This run uses the IHP SG13G2 PDK with a modified .lib file. The gates' delay, capacitance and power values were changed, so the results differ from those of the original IHP SG13G2. The other PDK files (.lef, .gds, wire RC) are unchanged.

--- src/rtl/relu_bp_pkg.sv ---
// relu_bp_pkg: shared types and helpers for the ReLU backward-pass layer.
//   state_t    : control states of the serial gradient pass
//   LEAK_SHIFT : right-shift applied to masked gradients in the leaky build
//                (slope 1/8)
//   z_positive : strict signed-positive test from the sign bit and a
//                nonzero flag
package relu_bp_pkg;

   typedef enum logic [1:0] {
      IDLE   = 2'd0,
      STREAM = 2'd1,
      DRAIN  = 2'd2
   } state_t;

   localparam int LEAK_SHIFT = 3;

   // z > 0 as a signed value. Zero and the most negative value both fail.
   function automatic logic z_positive(input logic sign_bit, input logic nonzero);
      return !sign_bit && nonzero;
   endfunction

endpackage

--- src/rtl/relu_grad_cell.sv ---
// relu_grad_cell: combinational ReLU-derivative for one gradient element.
//   mask_bit : 1 when the forward pre-activation was positive
//   grad     : upstream gradient dA (signed)
//   dz       : dA when mask_bit is set, otherwise 0 (or dA >>> LEAK_SHIFT
//              when RELU_BP_LEAKY_EN is defined)
// Configuration macro: RELU_BP_LEAKY_EN
import relu_bp_pkg::*;

module relu_grad_cell #(
   parameter int DATA_WIDTH = 24
) (
   input  logic                  mask_bit,
   input  logic [DATA_WIDTH-1:0] grad,
   output logic [DATA_WIDTH-1:0] dz
);

   logic [DATA_WIDTH-1:0] leak;

`ifdef RELU_BP_LEAKY_EN
   // Arithmetic shift keeps the sign, which matches a 1/8 forward slope
   // for negative pre-activations.
   assign leak = DATA_WIDTH'($signed(grad) >>> LEAK_SHIFT);
`else
   assign leak = '0;
`endif

   assign dz = mask_bit ? grad : leak;

endmodule

--- src/rtl/relu_backprop_layer.sv ---
// relu_backprop_layer: backward pass of a ReLU activation layer.
// Captures NUM_NODES pre-activations in parallel as a one-bit mask per node.
// It then streams the upstream gradient through a single-entry output
// register, producing dZ[i] = mask[i] ? dA[i] : 0.
//   clk, rst_n                : clock, async active-low reset
//   zin_valid/zin_ready, zin  : parallel capture of pre-activations
//   grad_in_valid/ready, grad_in : serial upstream gradient
//   grad_out_valid/ready, grad_out, grad_out_last : serial dZ stream
//   busy                      : high whenever a pass is in progress
// Configuration macro: RELU_BP_LEAKY_EN (leaky masked elements, in relu_grad_cell)
import relu_bp_pkg::*;

module relu_backprop_layer #(
   parameter int DATA_WIDTH = 24,
   parameter int NUM_NODES  = 20
) (
   input  logic                  clk,
   input  logic                  rst_n,
   input  logic                  zin_valid,
   input  logic [DATA_WIDTH-1:0] zin [NUM_NODES],
   output logic                  zin_ready,
   input  logic                  grad_in_valid,
   output logic                  grad_in_ready,
   input  logic [DATA_WIDTH-1:0] grad_in,
   output logic                  grad_out_valid,
   input  logic                  grad_out_ready,
   output logic [DATA_WIDTH-1:0] grad_out,
   output logic                  grad_out_last,
   output logic                  busy
);

   localparam int IDX_W = $clog2(NUM_NODES);
   localparam logic [IDX_W-1:0] IDX_MAX = IDX_W'(NUM_NODES - 1);

   state_t                state, state_nxt;
   logic [NUM_NODES-1:0]  mask, mask_cap;
   logic [IDX_W-1:0]      idx;
   logic                  idx_last;
   logic                  accept, handoff;
   logic [DATA_WIDTH-1:0] cell_dz;

   // Per-node sign test, evaluated on the live zin bus and latched on capture.
   generate
      for (genvar i = 0; i < NUM_NODES; i++) begin : g_mask
         assign mask_cap[i] = z_positive(zin[i][DATA_WIDTH-1], |zin[i]);
      end
   endgenerate

   assign zin_ready     = (state == IDLE);
   assign busy          = (state != IDLE);
   // The output register may take a new element while its current one is
   // being popped in the same cycle, which gives one element per cycle.
   assign grad_in_ready = (state == STREAM) && (!grad_out_valid || grad_out_ready);
   assign accept        = grad_in_valid && grad_in_ready;
   assign handoff       = grad_out_valid && grad_out_ready;
   assign idx_last      = (idx == IDX_MAX);

   relu_grad_cell #(
      .DATA_WIDTH (DATA_WIDTH)
   ) u_cell (
      .mask_bit (mask[idx]),
      .grad     (grad_in),
      .dz       (cell_dz)
   );

   always_ff @(posedge clk or negedge rst_n) begin
      if (!rst_n) state <= IDLE;
      else        state <= state_nxt;
   end

   always_comb begin
      state_nxt = state;
      case (state)
         IDLE:    if (zin_valid)                 state_nxt = STREAM;
         STREAM:  if (accept && idx_last)        state_nxt = DRAIN;
         DRAIN:   if (handoff && grad_out_last)  state_nxt = IDLE;
         default:                                state_nxt = IDLE;
      endcase
   end

   // Mask and element index. Capture is only honoured in IDLE, so a stray
   // zin_valid during a pass leaves the mask alone.
   always_ff @(posedge clk or negedge rst_n) begin
      if (!rst_n) begin
         mask <= '0;
         idx  <= '0;
      end else if (state == IDLE && zin_valid) begin
         mask <= mask_cap;
         idx  <= '0;
      end else if (accept) begin
         idx  <= idx_last ? '0 : idx + 1'b1;
      end
   end

   // Single-entry output register. Data and last only change on accept,
   // so they hold under backpressure and after a plain handoff.
   always_ff @(posedge clk or negedge rst_n) begin
      if (!rst_n) begin
         grad_out_valid <= 1'b0;
         grad_out       <= '0;
         grad_out_last  <= 1'b0;
      end else if (accept) begin
         grad_out_valid <= 1'b1;
         grad_out       <= cell_dz;
         grad_out_last  <= idx_last;
      end else if (handoff) begin
         grad_out_valid <= 1'b0;
      end
   end

endmodule

--- config.mk ---
export PLATFORM = ihp-sg13g2
export DESIGN_NAME = relu_backprop_layer
export DESIGN_NICKNAME = d
export VERILOG_FILES = /design/src/rtl/relu_bp_pkg.sv /design/src/rtl/relu_grad_cell.sv /design/src/rtl/relu_backprop_layer.sv
export SDC_FILE = /design/constraint.sdc
export NUM_CORES = 1
export LEC_CHECK = 0
export BUFFER_PORTS_ARGS = -buffer_cell sg13g2_buf_2
export CAP_MARGIN = 5
export CORE_MARGIN = 20
export CORE_UTILIZATION = 31
export DETAILED_ROUTE_END_ITERATION = 12
export LIB_FILES = /design/modified/sg13g2_stdcell_typ_1p20V_25C.lib
export PLACE_DENSITY = 0.83
export SETUP_SLACK_MARGIN = 0.3
export SLEW_MARGIN = 0
export SYNTH_ARGS = -nofsm -noshare
export SYNTH_HDL_FRONTEND = slang
export SYNTH_SLANG_ARGS = --single-unit
--- constraint.sdc ---
create_clock -name clk -period 1 [get_ports clk]
set_input_delay 0.1 -clock clk [delete_from_list [all_inputs] [get_ports clk]]
set_output_delay 0.1 -clock clk [all_outputs]
set_load 0.02 [all_outputs]
--- ihp-sg13g2_excerpts/config.mk ---
# Some lines of ihp-sg13g2/config.mk
# The design's config.mk overrides what is set with ?=.
export DONT_USE_CELLS += \
sg13g2_lgcp_1 \
sg13g2_sighold \
sg13g2_slgcp_1 \
sg13g2_dfrbp_2
export CORE_MARGIN ?= 17.5
export PLACE_DENSITY ?= 0.65
export MIN_ROUTING_LAYER    ?= Metal2
export MAX_ROUTING_LAYER    ?= Metal5
--- ihp-sg13g2_excerpts/tech.lef ---
# Some lines of ihp-sg13g2/lef/sg13g2_tech.lef
LAYER Metal1
  TYPE ROUTING ;
  DIRECTION HORIZONTAL ;
  PITCH 0.42 ;
  WIDTH 0.16 ;
END Metal1
LAYER Metal2
  TYPE ROUTING ;
  DIRECTION VERTICAL ;
  PITCH 0.48 ;
  WIDTH 0.20 ;
END Metal2
LAYER Metal3
  TYPE ROUTING ;
  DIRECTION HORIZONTAL ;
  PITCH 0.42 ;
  WIDTH 0.20 ;
END Metal3
LAYER Metal4
  TYPE ROUTING ;
  DIRECTION VERTICAL ;
  PITCH 0.48 ;
  WIDTH 0.20 ;
END Metal4
LAYER Metal5
  TYPE ROUTING ;
  DIRECTION HORIZONTAL ;
  PITCH 0.42 ;
  WIDTH 0.20 ;
END Metal5
# Some lines of ihp-sg13g2/lef/sg13g2_stdcell.lef
SITE CoreSite
  CLASS CORE ;
  SIZE 0.48 BY 3.78 ;
END CoreSite
--- ihp-sg13g2_excerpts/setRC.tcl ---
# Some lines of ihp-sg13g2/setRC.tcl
# Resistance in kohm and capacitance in pF, per um of wire. Final timing uses extracted values instead.
set_layer_rc -layer Metal2 -resistance 2.53519E-03 -capacitance 1.69121E-04
set_layer_rc -layer Metal3 -resistance 1.54329E-03 -capacitance 1.82832E-04
set_layer_rc -layer Metal4 -resistance 6.31424E-04 -capacitance 1.66454E-04
set_layer_rc -layer Metal5 -resistance 6.84051E-04 -capacitance 8.57431E-05
set_wire_rc -signal -resistance 2.07259E-03 -capacitance 1.73072E-04
set_wire_rc -clock -resistance 2.48603E-03 -capacitance 1.44812E-04
--- ihp-sg13g2_excerpts/modified/cells.lib ---
/* modified .lib: these are not the original PDK's values */
/* An excerpt, not the whole library; the values are the modified ones that the flow read. It holds,
   for a selection of cell families, the type with the most instances after synthesis of the first
   run. Some cells of the worst setup path after layout of the first run are included. Some of that
   path's arcs have their delay table, with only the index points near the path's slews and loads.
   Of an arc's conditions, only those that set its delay on the path are kept. The other tables are
   samples, cut to their first index points. Everything else is left out. */
/* /design/modified/sg13g2_stdcell_typ_1p20V_25C.lib (modified) */
library (sg13g2_stdcell_typ_1p20V_25C) {
  delay_model : table_lookup;
  capacitive_load_unit (1,pf);
  leakage_power_unit : "1pW";
  time_unit : "1ns";
  voltage_unit : "1V";
  nom_voltage : 1.2;
  power_lut_template (POWER_7x7ds1) {
    variable_1 : input_transition_time;
    variable_2 : total_output_net_capacitance;
  }
  lu_table_template (TIMING_DELAY_7x7ds1) {
    variable_1 : input_net_transition;
    variable_2 : total_output_net_capacitance;
  }
  power_lut_template (passive_POWER_7x1ds1) {
    variable_1 : input_transition_time;
  }
  cell (sg13g2_a21oi_2) {
    area : 14.5152;
    pin (Y) {
      direction : "output";
      function : "!((A1*A2)+B1)";
      timing () {
        related_pin : "B1";
        timing_sense : negative_unate;
        timing_type : combinational;
        when : "(A1 * !A2)";
        cell_fall (TIMING_DELAY_7x7ds1) {
          index_1 ("0.0186, 0.0966");
          index_2 ("0.001, 0.0468");
          values ( \
            "0.0232471, 0.0857354", \
            "0.0457764, 0.139186" \
          );
        }
      }
    }
    pin (A1) {
      direction : "input";
      capacitance : 0.0065106;
      rise_capacitance : 0.00644908;
      fall_capacitance : 0.00657212;
    }
    pin (A2) {
      direction : "input";
      capacitance : 0.00680991;
      rise_capacitance : 0.00691192;
      fall_capacitance : 0.0067079;
    }
    pin (B1) {
      direction : "input";
      capacitance : 0.00631692;
      rise_capacitance : 0.00647545;
      fall_capacitance : 0.00615839;
    }
  }
  cell (sg13g2_a22oi_1) {
    area : 10.8486;
    cell_leakage_power : 119.424;
    pin (Y) {
      direction : "output";
      function : "!((A1*A2)+(B1*B2))";
    }
    pin (A1) {
      direction : "input";
      capacitance : 0.00347604;
      rise_capacitance : 0.00345024;
      fall_capacitance : 0.00350185;
    }
    pin (A2) {
      direction : "input";
      capacitance : 0.00346717;
      rise_capacitance : 0.00352471;
      fall_capacitance : 0.00340965;
    }
    pin (B1) {
      direction : "input";
      capacitance : 0.00340241;
      rise_capacitance : 0.00355606;
      fall_capacitance : 0.00324878;
    }
    pin (B2) {
      direction : "input";
      capacitance : 0.00337724;
      rise_capacitance : 0.00344824;
      fall_capacitance : 0.00330624;
    }
  }
  cell (sg13g2_and4_1) {
    area : 14.5152;
    cell_leakage_power : 95.7027;
    pin (X) {
      direction : "output";
      function : "(A*B*C*D)";
      timing () {
        related_pin : "A";
        timing_sense : positive_unate;
        timing_type : combinational;
        cell_rise (TIMING_DELAY_7x7ds1) {
          index_1 ("0.0186, 0.0966");
          index_2 ("0.001, 0.0234");
          values ( \
            "0.0864751, 0.149454", \
            "0.109334, 0.172834" \
          );
        }
      }
    }
    pin (A) {
      direction : "input";
      capacitance : 0.00258305;
      rise_capacitance : 0.00256848;
      fall_capacitance : 0.00259762;
    }
    pin (B) {
      direction : "input";
      capacitance : 0.00272041;
      rise_capacitance : 0.00275798;
      fall_capacitance : 0.00268283;
    }
    pin (C) {
      direction : "input";
      capacitance : 0.0027154;
      rise_capacitance : 0.00276312;
      fall_capacitance : 0.00266768;
    }
    pin (D) {
      direction : "input";
      capacitance : 0.00272407;
      rise_capacitance : 0.00278208;
      fall_capacitance : 0.00266605;
    }
  }
  cell (sg13g2_buf_1) {
    area : 7.2576;
    cell_leakage_power : 73.9124;
    pin (X) {
      direction : "output";
      function : "A";
    }
    pin (A) {
      direction : "input";
      capacitance : 0.00248973;
      rise_capacitance : 0.002522;
      fall_capacitance : 0.00245746;
    }
  }
  cell (sg13g2_buf_8) {
    area : 23.5872;
    pin (X) {
      direction : "output";
      function : "A";
      timing () {
        related_pin : "A";
        timing_sense : positive_unate;
        timing_type : combinational;
        cell_rise (TIMING_DELAY_7x7ds1) {
          index_1 ("0.0186, 0.0966, 0.174, 0.3294");
          index_2 ("0.001, 0.1872");
          values ( \
            "0.0631336, 0.145443", \
            "0.105857, 0.189495", \
            "0.133652, 0.219509", \
            "0.173844, 0.264744" \
          );
        }
      }
    }
    pin (A) {
      direction : "input";
      capacitance : 0.00942236;
      rise_capacitance : 0.00957974;
      fall_capacitance : 0.00926499;
    }
  }
  cell (sg13g2_dfrbpq_1) {
    area : 48.9888;
    cell_leakage_power : 342.046;
    pin (Q) {
      direction : "output";
      function : "IQ";
    }
    pin (CLK) {
      direction : "input";
      capacitance : 0.00299125;
      rise_capacitance : 0.0032069;
      fall_capacitance : 0.00273967;
      internal_power () {
        rise_power (passive_POWER_7x1ds1) {
          index_1 ("0.0186, 0.0966, 0.174");
          values ( \
            "0.0117096, 0.0113001, 0.0113281" \
          );
        }
      }
    }
    pin (D) {
      direction : "input";
      capacitance : 0.00153319;
      rise_capacitance : 0.00152229;
      fall_capacitance : 0.0015441;
    }
    pin (RESET_B) {
      direction : "input";
      capacitance : 0.00549359;
      rise_capacitance : 0.00550432;
      fall_capacitance : 0.00548465;
    }
    ff (IQ,IQN) {
      clear : "RESET_B'";
      clocked_on : "CLK";
      next_state : "D";
    }
  }
  cell (sg13g2_dfrbpq_2) {
    area : 50.8032;
    pin (Q) {
      direction : "output";
      function : "IQ";
      timing () {
        related_pin : "CLK";
        timing_sense : non_unate;
        timing_type : rising_edge;
        cell_rise (TIMING_DELAY_7x7ds1) {
          index_1 ("0.0186, 0.0966, 0.174");
          index_2 ("0.0468, 0.078");
          values ( \
            "0.167471, 0.197963", \
            "0.193749, 0.224218", \
            "0.211719, 0.242159" \
          );
        }
      }
    }
    pin (CLK) {
      direction : "input";
      capacitance : 0.00300138;
      rise_capacitance : 0.0032174;
      fall_capacitance : 0.00274937;
    }
    pin (D) {
      direction : "input";
      capacitance : 0.00153714;
      rise_capacitance : 0.0015264;
      fall_capacitance : 0.0015479;
    }
    pin (RESET_B) {
      direction : "input";
      capacitance : 0.00554118;
      rise_capacitance : 0.00555237;
      fall_capacitance : 0.00553186;
    }
    ff (IQ,IQN) {
      clear : "RESET_B'";
      clocked_on : "CLK";
      next_state : "D";
    }
  }
  cell (sg13g2_inv_1) {
    area : 5.4432;
    cell_leakage_power : 54.1828;
    pin (Y) {
      direction : "output";
      function : "!(A)";
      timing () {
        related_pin : "A";
        timing_sense : negative_unate;
        timing_type : combinational;
        cell_rise (TIMING_DELAY_7x7ds1) {
          index_1 ("0.0186, 0.0966");
          index_2 ("0.001, 0.0234, 0.039");
          values ( \
            "0.0201534, 0.083199, 0.125574", \
            "0.0390367, 0.124831, 0.168895" \
          );
        }
      }
    }
    pin (A) {
      direction : "input";
      capacitance : 0.00326889;
      rise_capacitance : 0.00332789;
      fall_capacitance : 0.00320991;
    }
  }
  cell (sg13g2_mux2_2) {
    area : 19.9584;
    cell_leakage_power : 334.035;
    pin (X) {
      direction : "output";
      function : "(!S*A0)+(S*A1)";
      timing () {
        related_pin : "S";
        timing_sense : negative_unate;
        timing_type : combinational;
        when : "(A0 * !A1)";
        cell_fall (TIMING_DELAY_7x7ds1) {
          index_1 ("0.0186, 0.0966");
          index_2 ("0.001, 0.0468");
          values ( \
            "0.134366, 0.200385", \
            "0.162386, 0.228617" \
          );
        }
      }
    }
    pin (A0) {
      direction : "input";
      capacitance : 0.00255031;
      rise_capacitance : 0.00258663;
      fall_capacitance : 0.00251399;
    }
    pin (A1) {
      direction : "input";
      capacitance : 0.00264525;
      rise_capacitance : 0.00268169;
      fall_capacitance : 0.00260881;
    }
    pin (S) {
      direction : "input";
      capacitance : 0.00463881;
      rise_capacitance : 0.00468151;
      fall_capacitance : 0.00459609;
    }
  }
  cell (sg13g2_nand2_1) {
    area : 7.2576;
    cell_leakage_power : 64.9965;
    pin (Y) {
      direction : "output";
      function : "!(A*B)";
      timing () {
        related_pin : "A";
        timing_sense : negative_unate;
        timing_type : combinational;
        cell_rise (TIMING_DELAY_7x7ds1) {
          index_1 ("0.0186, 0.0966");
          index_2 ("0.001, 0.0234, 0.039");
          values ( \
            "0.01772, 0.067751, 0.101475", \
            "0.0340904, 0.10102, 0.135947" \
          );
        }
      }
      internal_power () {
        related_pin : "B";
        rise_power (POWER_7x7ds1) {
          index_1 ("0.0186, 0.0966");
          index_2 ("0.001, 0.0234, 0.039");
          values ( \
            "0.00218669, 0.00235208, 0.00232441", \
            "0.00201568, 0.00219948, 0.00220531" \
          );
        }
      }
    }
    pin (A) {
      direction : "input";
      capacitance : 0.00343426;
      rise_capacitance : 0.00348389;
      fall_capacitance : 0.00338462;
    }
    pin (B) {
      direction : "input";
      capacitance : 0.00354396;
      rise_capacitance : 0.00368428;
      fall_capacitance : 0.00340364;
    }
  }
  cell (sg13g2_nor2_2) {
    area : 10.8864;
    pin (Y) {
      direction : "output";
      function : "!(A+B)";
      timing () {
        related_pin : "B";
        timing_sense : negative_unate;
        timing_type : combinational;
        cell_rise (TIMING_DELAY_7x7ds1) {
          index_1 ("0.0186, 0.0966");
          index_2 ("0.001, 0.0234");
          values ( \
            "0.0220532, 0.0705152", \
            "0.0366253, 0.0946018" \
          );
        }
      }
    }
    pin (A) {
      direction : "input";
      capacitance : 0.00545512;
      rise_capacitance : 0.00541214;
      fall_capacitance : 0.0054981;
    }
    pin (B) {
      direction : "input";
      capacitance : 0.00526806;
      rise_capacitance : 0.00540605;
      fall_capacitance : 0.00513006;
    }
  }
  cell (sg13g2_nor4_1) {
    area : 10.8864;
    cell_leakage_power : 60.8547;
    pin (Y) {
      direction : "output";
      function : "!(A+B+C+D)";
      internal_power () {
        related_pin : "D";
        rise_power (POWER_7x7ds1) {
          index_1 ("0.0186, 0.0966");
          index_2 ("0.001, 0.0234, 0.039");
          values ( \
            "0.00259374, 0.00281463, 0.0028062", \
            "0.00247211, 0.0026482, 0.00267026" \
          );
        }
      }
    }
    pin (A) {
      direction : "input";
      capacitance : 0.00280754;
      rise_capacitance : 0.00277526;
      fall_capacitance : 0.00283982;
    }
    pin (B) {
      direction : "input";
      capacitance : 0.00282282;
      rise_capacitance : 0.00281424;
      fall_capacitance : 0.00283139;
    }
    pin (C) {
      direction : "input";
      capacitance : 0.00279399;
      rise_capacitance : 0.002807;
      fall_capacitance : 0.00278097;
    }
    pin (D) {
      direction : "input";
      capacitance : 0.00266263;
      rise_capacitance : 0.00274899;
      fall_capacitance : 0.00257629;
    }
  }
  cell (sg13g2_o21ai_1) {
    area : 9.072;
    cell_leakage_power : 79.7832;
    pin (Y) {
      direction : "output";
      function : "!((A1+A2)*B1)";
      timing () {
        related_pin : "A1";
        timing_sense : negative_unate;
        timing_type : combinational;
        cell_rise (TIMING_DELAY_7x7ds1) {
          index_1 ("0.0186, 0.0966, 0.174");
          index_2 ("0.001, 0.0234, 0.039");
          values ( \
            "0.0494627, 0.165484, 0.244928", \
            "0.0705577, 0.189464, 0.269117", \
            "0.0842742, 0.209986, 0.289931" \
          );
        }
      }
    }
    pin (A1) {
      direction : "input";
      capacitance : 0.0034727;
      rise_capacitance : 0.00356811;
      fall_capacitance : 0.00337729;
    }
    pin (A2) {
      direction : "input";
      capacitance : 0.00344082;
      rise_capacitance : 0.00363337;
      fall_capacitance : 0.00324827;
    }
    pin (B1) {
      direction : "input";
      capacitance : 0.00330592;
      rise_capacitance : 0.00339861;
      fall_capacitance : 0.00321323;
    }
  }
  cell (sg13g2_xor2_1) {
    area : 14.5152;
    cell_leakage_power : 133.068;
    pin (X) {
      direction : "output";
      function : "(A^B)";
      timing () {
        related_pin : "A";
        timing_sense : non_unate;
        timing_type : combinational;
        cell_rise (TIMING_DELAY_7x7ds1) {
          index_1 ("0.0186, 0.0966, 0.174");
          index_2 ("0.001, 0.0234");
          values ( \
            "0.0387593, 0.12584", \
            "0.0576441, 0.147686", \
            "0.069201, 0.166076" \
          );
        }
      }
    }
    pin (A) {
      direction : "input";
      capacitance : 0.00591763;
      rise_capacitance : 0.00598806;
      fall_capacitance : 0.00584719;
    }
    pin (B) {
      direction : "input";
      capacitance : 0.00528968;
      rise_capacitance : 0.00537327;
      fall_capacitance : 0.00520608;
    }
  }
}
Results with the modified .lib:
[The excerpt's cells in the synthesized netlist of the first run]
Cells by type
  nor4_1: count 101, total area 1099.5 sq um
  dfrbpq_1: count 53, total area 2596.4 sq um
  nand2_1: count 53, total area 384.7 sq um
  inv_1: count 23, total area 125.2 sq um
  a22oi_1: count 21, total area 227.8 sq um
  a21oi_2: count 20, total area 290.3 sq um
  and4_1: count 20, total area 290.3 sq um
  buf_1: count 7, total area 50.8 sq um
  buf_8: count 4, total area 94.3 sq um
  mux2_2: count 4, total area 79.8 sq um
  o21ai_1: count 4, total area 36.3 sq um
  xor2_1: count 2, total area 29.0 sq um
  nor2_2: count 1, total area 10.9 sq um
  types not in the excerpt (17): count 110, total area 1115.9 sq um
  all cells: count 423, total area 6431.3 sq um

[Worst setup path after layout of the first run, arc by arc]
Extracted parasitics: loads include the wires, and delays are computed at the effective capacitance, not at the whole load.
Start of the path
  kind: reg-to-reg
  launch clock arrival: 0.2043 ns
Arc by arc
  dfrbpq_2: arc CLK->Q, edge in and out rise->rise, input wire delay 0.0000 ns, slew at the input 0.0341 ns, output load 0.0601 pF, arc delay 0.1853 ns
  buf_8: arc A->X, edge in and out rise->rise, input wire delay 0.0007 ns, slew at the input 0.0900 ns, output load 0.0201 pF, arc delay 0.1108 ns
  mux2_2: arc S->X, edge in and out rise->fall, input wire delay 0.0001 ns, slew at the input 0.0299 ns, output load 0.0068 pF, arc delay 0.1468 ns
  nor2_2: arc B->Y, edge in and out fall->rise, input wire delay 0.0001 ns, slew at the input 0.0351 ns, output load 0.0058 pF, arc delay 0.0360 ns
  nor4_2: arc B->Y, edge in and out rise->fall, input wire delay 0.0000 ns, slew at the input 0.0321 ns, output load 0.0062 pF, arc delay 0.0287 ns
  nor4_2: arc C->Y, edge in and out fall->rise, input wire delay 0.0000 ns, slew at the input 0.0255 ns, output load 0.0110 pF, arc delay 0.1093 ns
  buf_8: arc A->X, edge in and out rise->rise, input wire delay 0.0001 ns, slew at the input 0.1084 ns, output load 0.0747 pF, arc delay 0.1419 ns
  buf_2: arc A->X, edge in and out rise->rise, input wire delay 0.0020 ns, slew at the input 0.0585 ns, output load 0.0148 pF, arc delay 0.1090 ns
  a21oi_2: arc B1->Y, edge in and out rise->fall, input wire delay 0.0001 ns, slew at the input 0.0471 ns, output load 0.0027 pF, arc delay 0.0342 ns
At the end point
  data arrival time: 1.1096 ns
  required time: 1.1265 ns
  path slack: 0.0169 ns

Results with the modified .lib:
==> results_dict.tcl, run 1 <==
set metrics [dict create \
    layout.cells.most_common_list "buf_2, nor4_1, nand2_1, dfrbpq_1, buf_1" \
    ys_seq_elements 53 \
    num_rows 37 \
    nFillCells 1083 \
    syn-cell-area_sq_um 6430 \
    wl_per_cell_microns 35.1 \
    synth_xor_area_frac 0.00677 \
    route.metal3.wl_microns 16300 \
    cts_max_path_buffers 2 \
    r2r_setup_slack_ns 0.02 \
    syn_avg_cell_area_sq_um 15.2 \
    setup.worst_path.end_class "register" \
    reg2reg_from "idx[0]" \
    fin_worst_skew_ns 0.00285 \
    ys_warn_count 1 \
    dp_hpwl_microns 32500 \
    status "finished clean" \
    slew_headroom 0.926 \
    drt_iter0_drc 291 \
    synth.distinct_cells 30 \
    grt_pass1_vias 5854 \
    start_kind "register" \
    ios 538 \
    design_area_sq_um 12400 \
    register_area_sq_um 2600 \
    final_common_cell "buf_2" \
    avgViaCountPerCell 5.54 \
    core_region_area_sq_um 20100 \
    rr_worst_depth 8 \
    firstDrtPassIters 4 \
    h-tree-depth 3 \
    power_mw 9.66 \
    synth-simple-area-share 0.406 \
    gp_congestion 0.775 \
    fanout_violations 0 \
    clkTransAtPathRegs_ns 0.04 \
    tap_cells 0 \
    die_h_microns 184 \
    tritoncts "done" \
    nets 1520 \
    antenna_found_initial 0 \
    start_util 0.320 \
    hold_class "in2reg" \
    drc_errors 0 \
    crit_arrival_ns 1.11 \
    r2r_end "grad_out[16]" \
    hp-start "grad_in[23]" \
    cap_violations 0 \
    ant_nets 0 \
    synthMuxAreaShare 0.0302 \
    diodes 0 \
    critPathMaxFanout 8 \
    synthesis.instances 423 \
    period_share 0.983 \
    fmax_ghz 1.02 \
    clock-sinks 53 \
    numPortBuffers 537 \
    vias 5630 \
    grt-ovfl-total 0 \
    min_to "grad_out[23]" \
    multi_input_area_sq_um 3600 \
    synth_compound_area_frac 0.0966 \
    critPathKind "reg2reg" \
    synth_comb_area_leader "simple AND/OR/NAND/NOR gates" \
    wl_metal4_microns 1790 \
    min_period_ns 0.983 \
    grt_setup_unrepaired "true" \
    layout-area-overhead-vs-synth_pct 93.3 \
    critPathRequiredTime_ns 1.13 \
    seq_area_frac_synth 0.404 \
    leakage_nw 406 \
    ys.flop_type "dfrbpq_1" \
    vdd_drop_max_v 0.0157 \
    grt_pass1_wl_microns 48200 \
    setup_viol 0 \
    wl_metal2_microns 17400 \
    grt_start_max_net_pins 9 \
    tightestPinTransition_ns 0.186 \
    power_density_nw_per_um2 777 \
    cts_buffers 9 \
    die_w_microns 184 \
    min_path_cells 3 \
    syn-num-nets 932 \
    die_area_sq_um 33900 \
    track_usage 0.135 \
    top_layer_used "Metal5" \
    drv_slew 0 \
    wirelength_microns 35700 \
    cts_root_buffer "buf_8" \
    finalHoldViolCount 0 \
    drive_gt1_frac 0.633 \
    clk_latency_ns 0.21 \
    placed_area_sq_um 11500 \
]
## logic make-up (layout without fill, tap and decap cells)
kind of cell / Yosys count / in the layout
xor+xnor: 3 / 3
compound gates: 52 / 52
simple gates: 268 / 268
flops: 53 / 53
mux: 7 / 7
buf+inv: 40 / 633
## worst max path at each step
stage               startpoint            to  slack (ns)  depth (start not counted)
floorplan               idx[0]  grad_out[10]      -0.002                          7
global placement        idx[0]  grad_out[13]       -0.12                          7
detailed placement      idx[0]   grad_out[0]       -0.12                          7
CTS                     idx[0]  grad_out[16]        0.01                          8
global route            idx[0]  grad_out[14]       -0.02                          8
finish                  idx[0]  grad_out[16]        0.02                          8
## report_power, final
part	internal, mW	total [mW]	switching, mW
registers	4.29	4.64	0.353
logic	2.11	3.80	1.69
clock network	0.679	1.22	0.544
## cell type report
cell class / count / area share
inverter: 23 / 0.0105
sequential: 53 / 0.209
clock inverter: 3 / 0.00131
multi-input combinational: 330 / 0.289
clock buffer: 13 / 0.0194
timing repair buffer: 594 / 0.471
## what timing repair did
item	CTS	global route
setup buffers	5	12
resized for setup	42	34
hold endpoints to repair	0	0
hold buffers	0	0
endpoints found under the setup margin	55	52
pin swaps	4	28
## per-stage QoR
step	setup TNS [ns]	utilization	std cells	setup slack [ns]	hold slack, ns
floorplan	-0.0316	-	423	-0.00168	0.168
global placement	-2.59	0.571	983	-0.119	0.192
detailed placement	-2.15	0.571	983	-0.117	0.191
CTS	0	0.603	1004	0.0118	0.0487
global route	-0.366	0.620	1016	-0.0235	0.0471
finish	0	0.620	1016	0.0169	0.0634
## registers in the layout (all words and copies together), names as in the netlist
signal	count
mask	20
grad_out_valid	1
state	2
grad_out	24
idx	5
grad_out_last	1
## worst max-delay path, cell delays in order, from the launching register on
cell,delay [ns]
dfrbpq_2,0.19
buf_8,0.11
mux2_2,0.15
nor2_2,0.04
nor4_2,0.03
nor4_2,0.11
buf_8,0.14
buf_2,0.11
a21oi_2,0.03
## cells in the mapped netlist, types with 2 or more instances
cell type	n	area share
mux2_2	4	0.012
nor3_1	23	0.032
nand2_1	53	0.060
buf_2	4	0.0056
a22oi_1	21	0.035
buf_8	4	0.015
and4_1	20	0.045
a21oi_2	20	0.045
nand4_1	2	0.0034
nor4_2	2	0.0068
a21oi_1	6	0.0085
nor2_1	31	0.035
nor4_1	101	0.17
nand3_1	23	0.032
xor2_1	2	0.0045
buf_1	7	0.0079
dfrbpq_1	53	0.40
nand2b_1	7	0.0099
o21ai_1	4	0.0056
mux4_1	3	0.018
inv_1	23	0.019
and2_1	2	0.0028
## per-layer routing
layer   vias to the layer above  track usage
Metal1                     2862            -
Metal2                     2563        0.314
Metal3                      197        0.227
Metal4                        8      0.00884
Metal5                        -      0.00208
Power figures use the tool's default switching activity.
==> run 2: changes to the inputs <==
--- a/config.mk
+++ b/config.mk
@@ -12,8 +12,10 @@
 export DETAILED_ROUTE_END_ITERATION = 12
 export LIB_FILES = /design/modified/sg13g2_stdcell_typ_1p20V_25C.lib
 export PLACE_DENSITY = 0.83
+export RECOVER_POWER = 25
 export SETUP_SLACK_MARGIN = 0.3
 export SLEW_MARGIN = 0
 export SYNTH_ARGS = -nofsm -noshare
 export SYNTH_HDL_FRONTEND = slang
 export SYNTH_SLANG_ARGS = --single-unit
+export TNS_END_PERCENT = 10
Results with the modified .lib:
==> run 2 against run 1 <==
Against the previous run:
- clock skew is 0.0017 ns higher
- register-to-register slack is essentially flat
- sequential share of layout area is 0.41 points higher
- setup slack improved by 0.0092 ns
- global-route usage increased by 0.10 points
- wire length increased by 0.72%
- final area fell by 1.9%
- power down 2.2%
- critical path type unchanged
- clock-buffer cell count did not move
==> results_dict.tcl, run 2 (synthesis gave the netlist of run 1 again) <==
set metrics [dict create \
    status "finished clean" \
    fin_util 0.608 \
    critPathMaxFanout 8 \
    regMostFlops "grad_out" \
    drt_iter0_drc 259 \
    dp_hpwl_microns 32700 \
    power_density_nw_per_um2 774 \
    setup_ws_ns 0.0261 \
    fanout_violations 0 \
    tritoncts "done" \
    grt_setup_unrepaired "true" \
    switching_share 0.270 \
    fmax_ghz 1.03 \
    drv_slew 0 \
    vdd_drop_max_v 0.0213 \
    final_common_cell "buf_2" \
    grt_pass1_vias 5911 \
    placed_area_sq_um 11400 \
    num_rows 37 \
    vias 5576 \
    post-place-ws_ns -0.0873 \
    die_area_sq_um 33900 \
    fin_worst_skew_ns 0.00460 \
    ios 538 \
    tap_cells 0 \
    cts_hold_buf 0 \
    min_period_ns 0.974 \
    design_area_sq_um 12200 \
    cts_buffers 9 \
    layout.cells.most_common_list "buf_2, nor4_1, nand2_1" \
    largest_register_ffs 24 \
    layout-area-overhead-vs-synth_pct 89.6 \
    seqPwrFrac 0.492 \
    numPortBuffers 537 \
    p_comb_frac 0.378 \
    wl_per_cell_microns 35.9 \
    critPathRequiredTime_ns 1.12 \
    hold_class "in2reg" \
    clkPwrFrac 0.130 \
    clk_latency_ns 0.21 \
    clock-sinks 53 \
    start_kind "register" \
    nets 1506 \
    intPower_mw 6.90 \
    setup.worst_path.end_class "register" \
    fin_tns_setup_ns 0 \
    avgViaCountPerCell 5.56 \
    leakage_nw 415 \
    tightestPinTransition_ns 0.270 \
    power_mw 9.44 \
    clkTransAtPathRegs_ns 0.04 \
    critPathKind "reg2reg" \
    crit_arrival_ns 1.10 \
    antenna_found_initial 0 \
    h-tree-depth 3 \
    grt_start_max_net_pins 9 \
    drive_gt1_frac 0.617 \
    slew_headroom 0.892 \
    cts_root_buffer "buf_8" \
    track_usage 0.136 \
    r2r_setup_slack_ns 0.03 \
    grt_pass1_wl_microns 48800 \
    power.switching_mw 2.55 \
    diodes 0 \
    firstDrtPassIters 4 \
    gp_congestion 0.801 \
    ant_nets 0 \
    die_h_microns 184 \
    drc_errors 0 \
    wirelength_microns 36000 \
    grt-ovfl-total 0 \
    finalHoldViolCount 0 \
    cap_violations 0 \
    setup_viol 0 \
    reg.largest.list "grad_out: 24 flops, mask: 20 flops, idx: 5 flops" \
    core_region_area_sq_um 20100 \
    start_util 0.320 \
    period_share 0.974 \
    cts_max_path_buffers 2 \
    die_w_microns 184 \
]
run 2: cell types whose count changed in the layout (fill, tap and decap cells not counted), sizes merged:
cell | before | now
buf | 607 | 593
run 2: area by class of cell:
type | count | area (sq um)
multi-input cells | 330 | 3560
clock buffers | 13 | 241
fillers | 1074 | 7880
inverters | 23 | 131
repair buffers | 580 | 5650
flip-flops and latches | 53 | 2600
clock inverters | 3 | 16.3
run 2: metal layers:
layer   track usage  wire [microns]
Metal5      0.00240             162
Metal2        0.324           18000
Metal3        0.224           16000
Metal4      0.00643            1820
run 2: stage by stage:
| stage | instances | hold slack (ns) |
|---|---|---|
| 2_1_floorplan | 423 | 0.168 |
| 3_3_place_gp | 982 | 0.186 |
| 3_5_place_dp | 982 | 0.186 |
| 4_1_cts | 1000 | 0.0484 |
| 5_1_grt | 1002 | 0.0415 |
| 6_report | 1002 | 0.0568 |
run 2: repair_timing:
item | 4_1_cts | 5_1_grt
hold endpoints to repair | 0 | 0
gates resized for setup | 9 | 49
setup buffers | 2 | 2
setup endpoints to repair | 53 | 55
pin swaps | 1 | 21
run 2: power by group through the flow:
stage	combinational (mW)	sequential, mW	clock (mW)
floorplan	1.45	4.75	0
global placement	2.81	4.69	0
detailed placement	2.90	4.68	0
CTS	3.08	4.65	1.26
global route	3.84	4.72	1.34
finish	3.57	4.65	1.23
run 2: path summary, 6_finish.rpt:
kind,from,end,depth (start not counted)
worst max-delay path,idx[0],grad_out[18],8
worst min-delay path,grad_in[1],grad_out[1],3
worst max register to register,idx[0],grad_out[18],8
worst min register to register,state[1],state[0],1
max in group asynchronous,rst_n,mask[8],3
min in group asynchronous,rst_n,grad_out_last,1
run 2: critical path: stages (launching register included):
cell and delay, ns:
dfrbpq_2 0.18, buf_8 0.10, mux2_2 0.15, nor2_2 0.04, nor3_2 0.03, nor4_2 0.11
buf_8 0.14, buf_16 0.10, a21oi_2 0.03
==> run 3: changes to the inputs <==
--- a/config.mk
+++ b/config.mk
@@ -10,6 +10,7 @@
 export CORE_MARGIN = 20
 export CORE_UTILIZATION = 31
 export DETAILED_ROUTE_END_ITERATION = 12
+export GPL_TIMING_DRIVEN = 0
 export LIB_FILES = /design/modified/sg13g2_stdcell_typ_1p20V_25C.lib
 export PLACE_DENSITY = 0.83
 export RECOVER_POWER = 25
Results with the modified .lib:
==> run 3 against run 2 <==
Against the previous run:
- the flow now finishes with violations (setup timing)
- critical path depth grew 2
- setup slack lost 0.15 ns
- die area unchanged
- non-clock buffer count increased by 4
- maximum frequency decreased by 13%
- sequential cell count unchanged
- critical path type unchanged
- critical endpoint is now grad_out[9]
- largest power group unchanged
==> results_dict.tcl, run 3 (synthesis gave the netlist of run 1 again) <==
set metrics [dict create \
    grt_start_max_net_pins 9 \
    cap_violations 0 \
    grt_pass1_wl_microns 50200 \
    final_common_cell "buf_2" \
    power_density_nw_per_um2 788 \
    start_util 0.320 \
    track_usage 0.141 \
    route.metal3.wl_microns 16600 \
    diodes 0 \
    core_region_area_sq_um 20100 \
    gp_congestion 0.787 \
    drv_slew 0 \
    top_layer_used "Metal5" \
    h-tree-depth 3 \
    cts_buffers 9 \
    wl_per_cell_microns 36.6 \
    die_area_sq_um 33900 \
    slew_headroom 0.889 \
    critPathRequiredTime_ns 1.13 \
    clock-sinks 53 \
    critPathMaxFanout 8 \
    hold_ws_ns 0.0570 \
    violations "setup timing" \
    setup_viol 24 \
    register_area_sq_um 2600 \
    numPortBuffers 537 \
    cp_cell_sequence "buf_16 > buf_16 > mux4_1 > nor2_2 > nor3_2 > nor4_2 > buf_8 > buf_16 > buf_16 > a21oi_2" \
    min_period_ns 1.12 \
    setup_ws_ns -0.122 \
    design_area_sq_um 12500 \
    layout.cells.most_common_list "buf_2, nor4_1, nand2_1" \
    status "finished with violations" \
    period_share 1.12 \
    tritoncts "done" \
    drive_gt1_frac 0.629 \
    final_cells 1006 \
    crit_top_cell "buf_16" \
    post-place-ws_ns -0.777 \
    grt-ovfl-total 0 \
    clkTransAtPathRegs_ns 0.04 \
    wirelength_microns 36900 \
    grt_pass1_vias 5989 \
    die_w_microns 184 \
    antenna_found_initial 0 \
    fanout_violations 0 \
    largest_register_ffs 24 \
    start_kind "register" \
    leakage_nw 404 \
    wl_metal2_microns 18400 \
    num_rows 37 \
    crit_path_top_delay_cell "mux4_1" \
    wl_metal4_microns 1810 \
    drt_iter0_drc 392 \
    die_h_microns 184 \
    avgViaCountPerCell 5.64 \
    ant_nets 0 \
    critPathMaxStageDelay_ns 0.18 \
    regMostFlops "grad_out" \
    power_mw 9.82 \
    vias 5672 \
    layout-area-overhead-vs-synth_pct 93.7 \
    multi_input_area_sq_um 3570 \
    nets 1510 \
    nFillCells 1080 \
    dp_hpwl_microns 33300 \
    dp_cells 984 \
    fmax_ghz 0.891 \
    finalHoldViolCount 0 \
    tap_cells 0 \
    clk_latency_ns 0.21 \
    fin_worst_skew_ns 0.00373 \
    critPathKind "reg2reg" \
    hold_class "in2reg" \
    reg.largest.list "grad_out: 24 flops, mask: 20 flops, idx: 5 flops" \
    cts_max_path_buffers 2 \
    vdd_drop_max_v 0.00962 \
    placed_area_sq_um 11500 \
    tightestPinTransition_ns 0.279 \
    drc_errors 0 \
    setup.worst_path.end_class "register" \
    grt_setup_unrepaired "true" \
    firstDrtPassIters 5 \
    cts_root_buffer "buf_8" \
    ios 538 \
    crit_arrival_ns 1.25 \
]
run 3: power breakdown:
group | internal, mW | switching (mW)
Sequential | 4.29 | 0.317
Combinational | 2.18 | 1.79
Clock | 0.679 | 0.568
Total | 7.15 | 2.68
run 3: final cells by class:
type,count,share of cell area
Sequential cell,53,0.209
Clock buffer,13,0.0194
Clock inverter,3,0.00131
Buffer,17,0.0294
Multi-Input combinational cell,330,0.287
Timing Repair Buffer,567,0.444
Inverter,23,0.0102
run 3: per-layer routing:
layer   up-vias  global-route usage
Metal1     2839                   -
Metal2     2587               0.341
Metal3      238               0.233
Metal4        8             0.00107
Metal5        -                   0
run 3: worst max-delay path: cells and delay by family (launching register included):
family	cells	cell delay, ns
buf+inv	5	0.49
mux	1	0.18
simple gates	3	0.18
flops	1	0.15
compound gates	1	0.03
run 3: metrics by stage:
step                      setup TNS [ns]  utilization
after floorplan                  -0.0339            -
after global placement             -4.76        0.563
after detailed placement          -16.69        0.572
after CTS                          -1.50        0.616
after global routing               -3.50        0.621
final                              -2.33        0.621
run 3: final timing paths:
check                           cells past startpoint        from  slack, ns          end
max in group asynchronous                           3       rst_n       0.36     state[0]
worst max register to register                     10      idx[0]      -0.12  grad_out[9]
worst min-delay path                                3  grad_in[0]       0.06  grad_out[0]
worst max-delay path                               10      idx[0]      -0.12  grad_out[9]
min in group asynchronous                           2       rst_n       0.36       idx[0]
worst min register to register                      1    state[1]       0.19     state[0]
run 3: what timing repair did:
item,CTS,global route
setup buffers,5,1
resized for setup,80,17
cloned,0,0
pin swaps,28,36
hold buffers,0,0
setup endpoints to repair,63,63
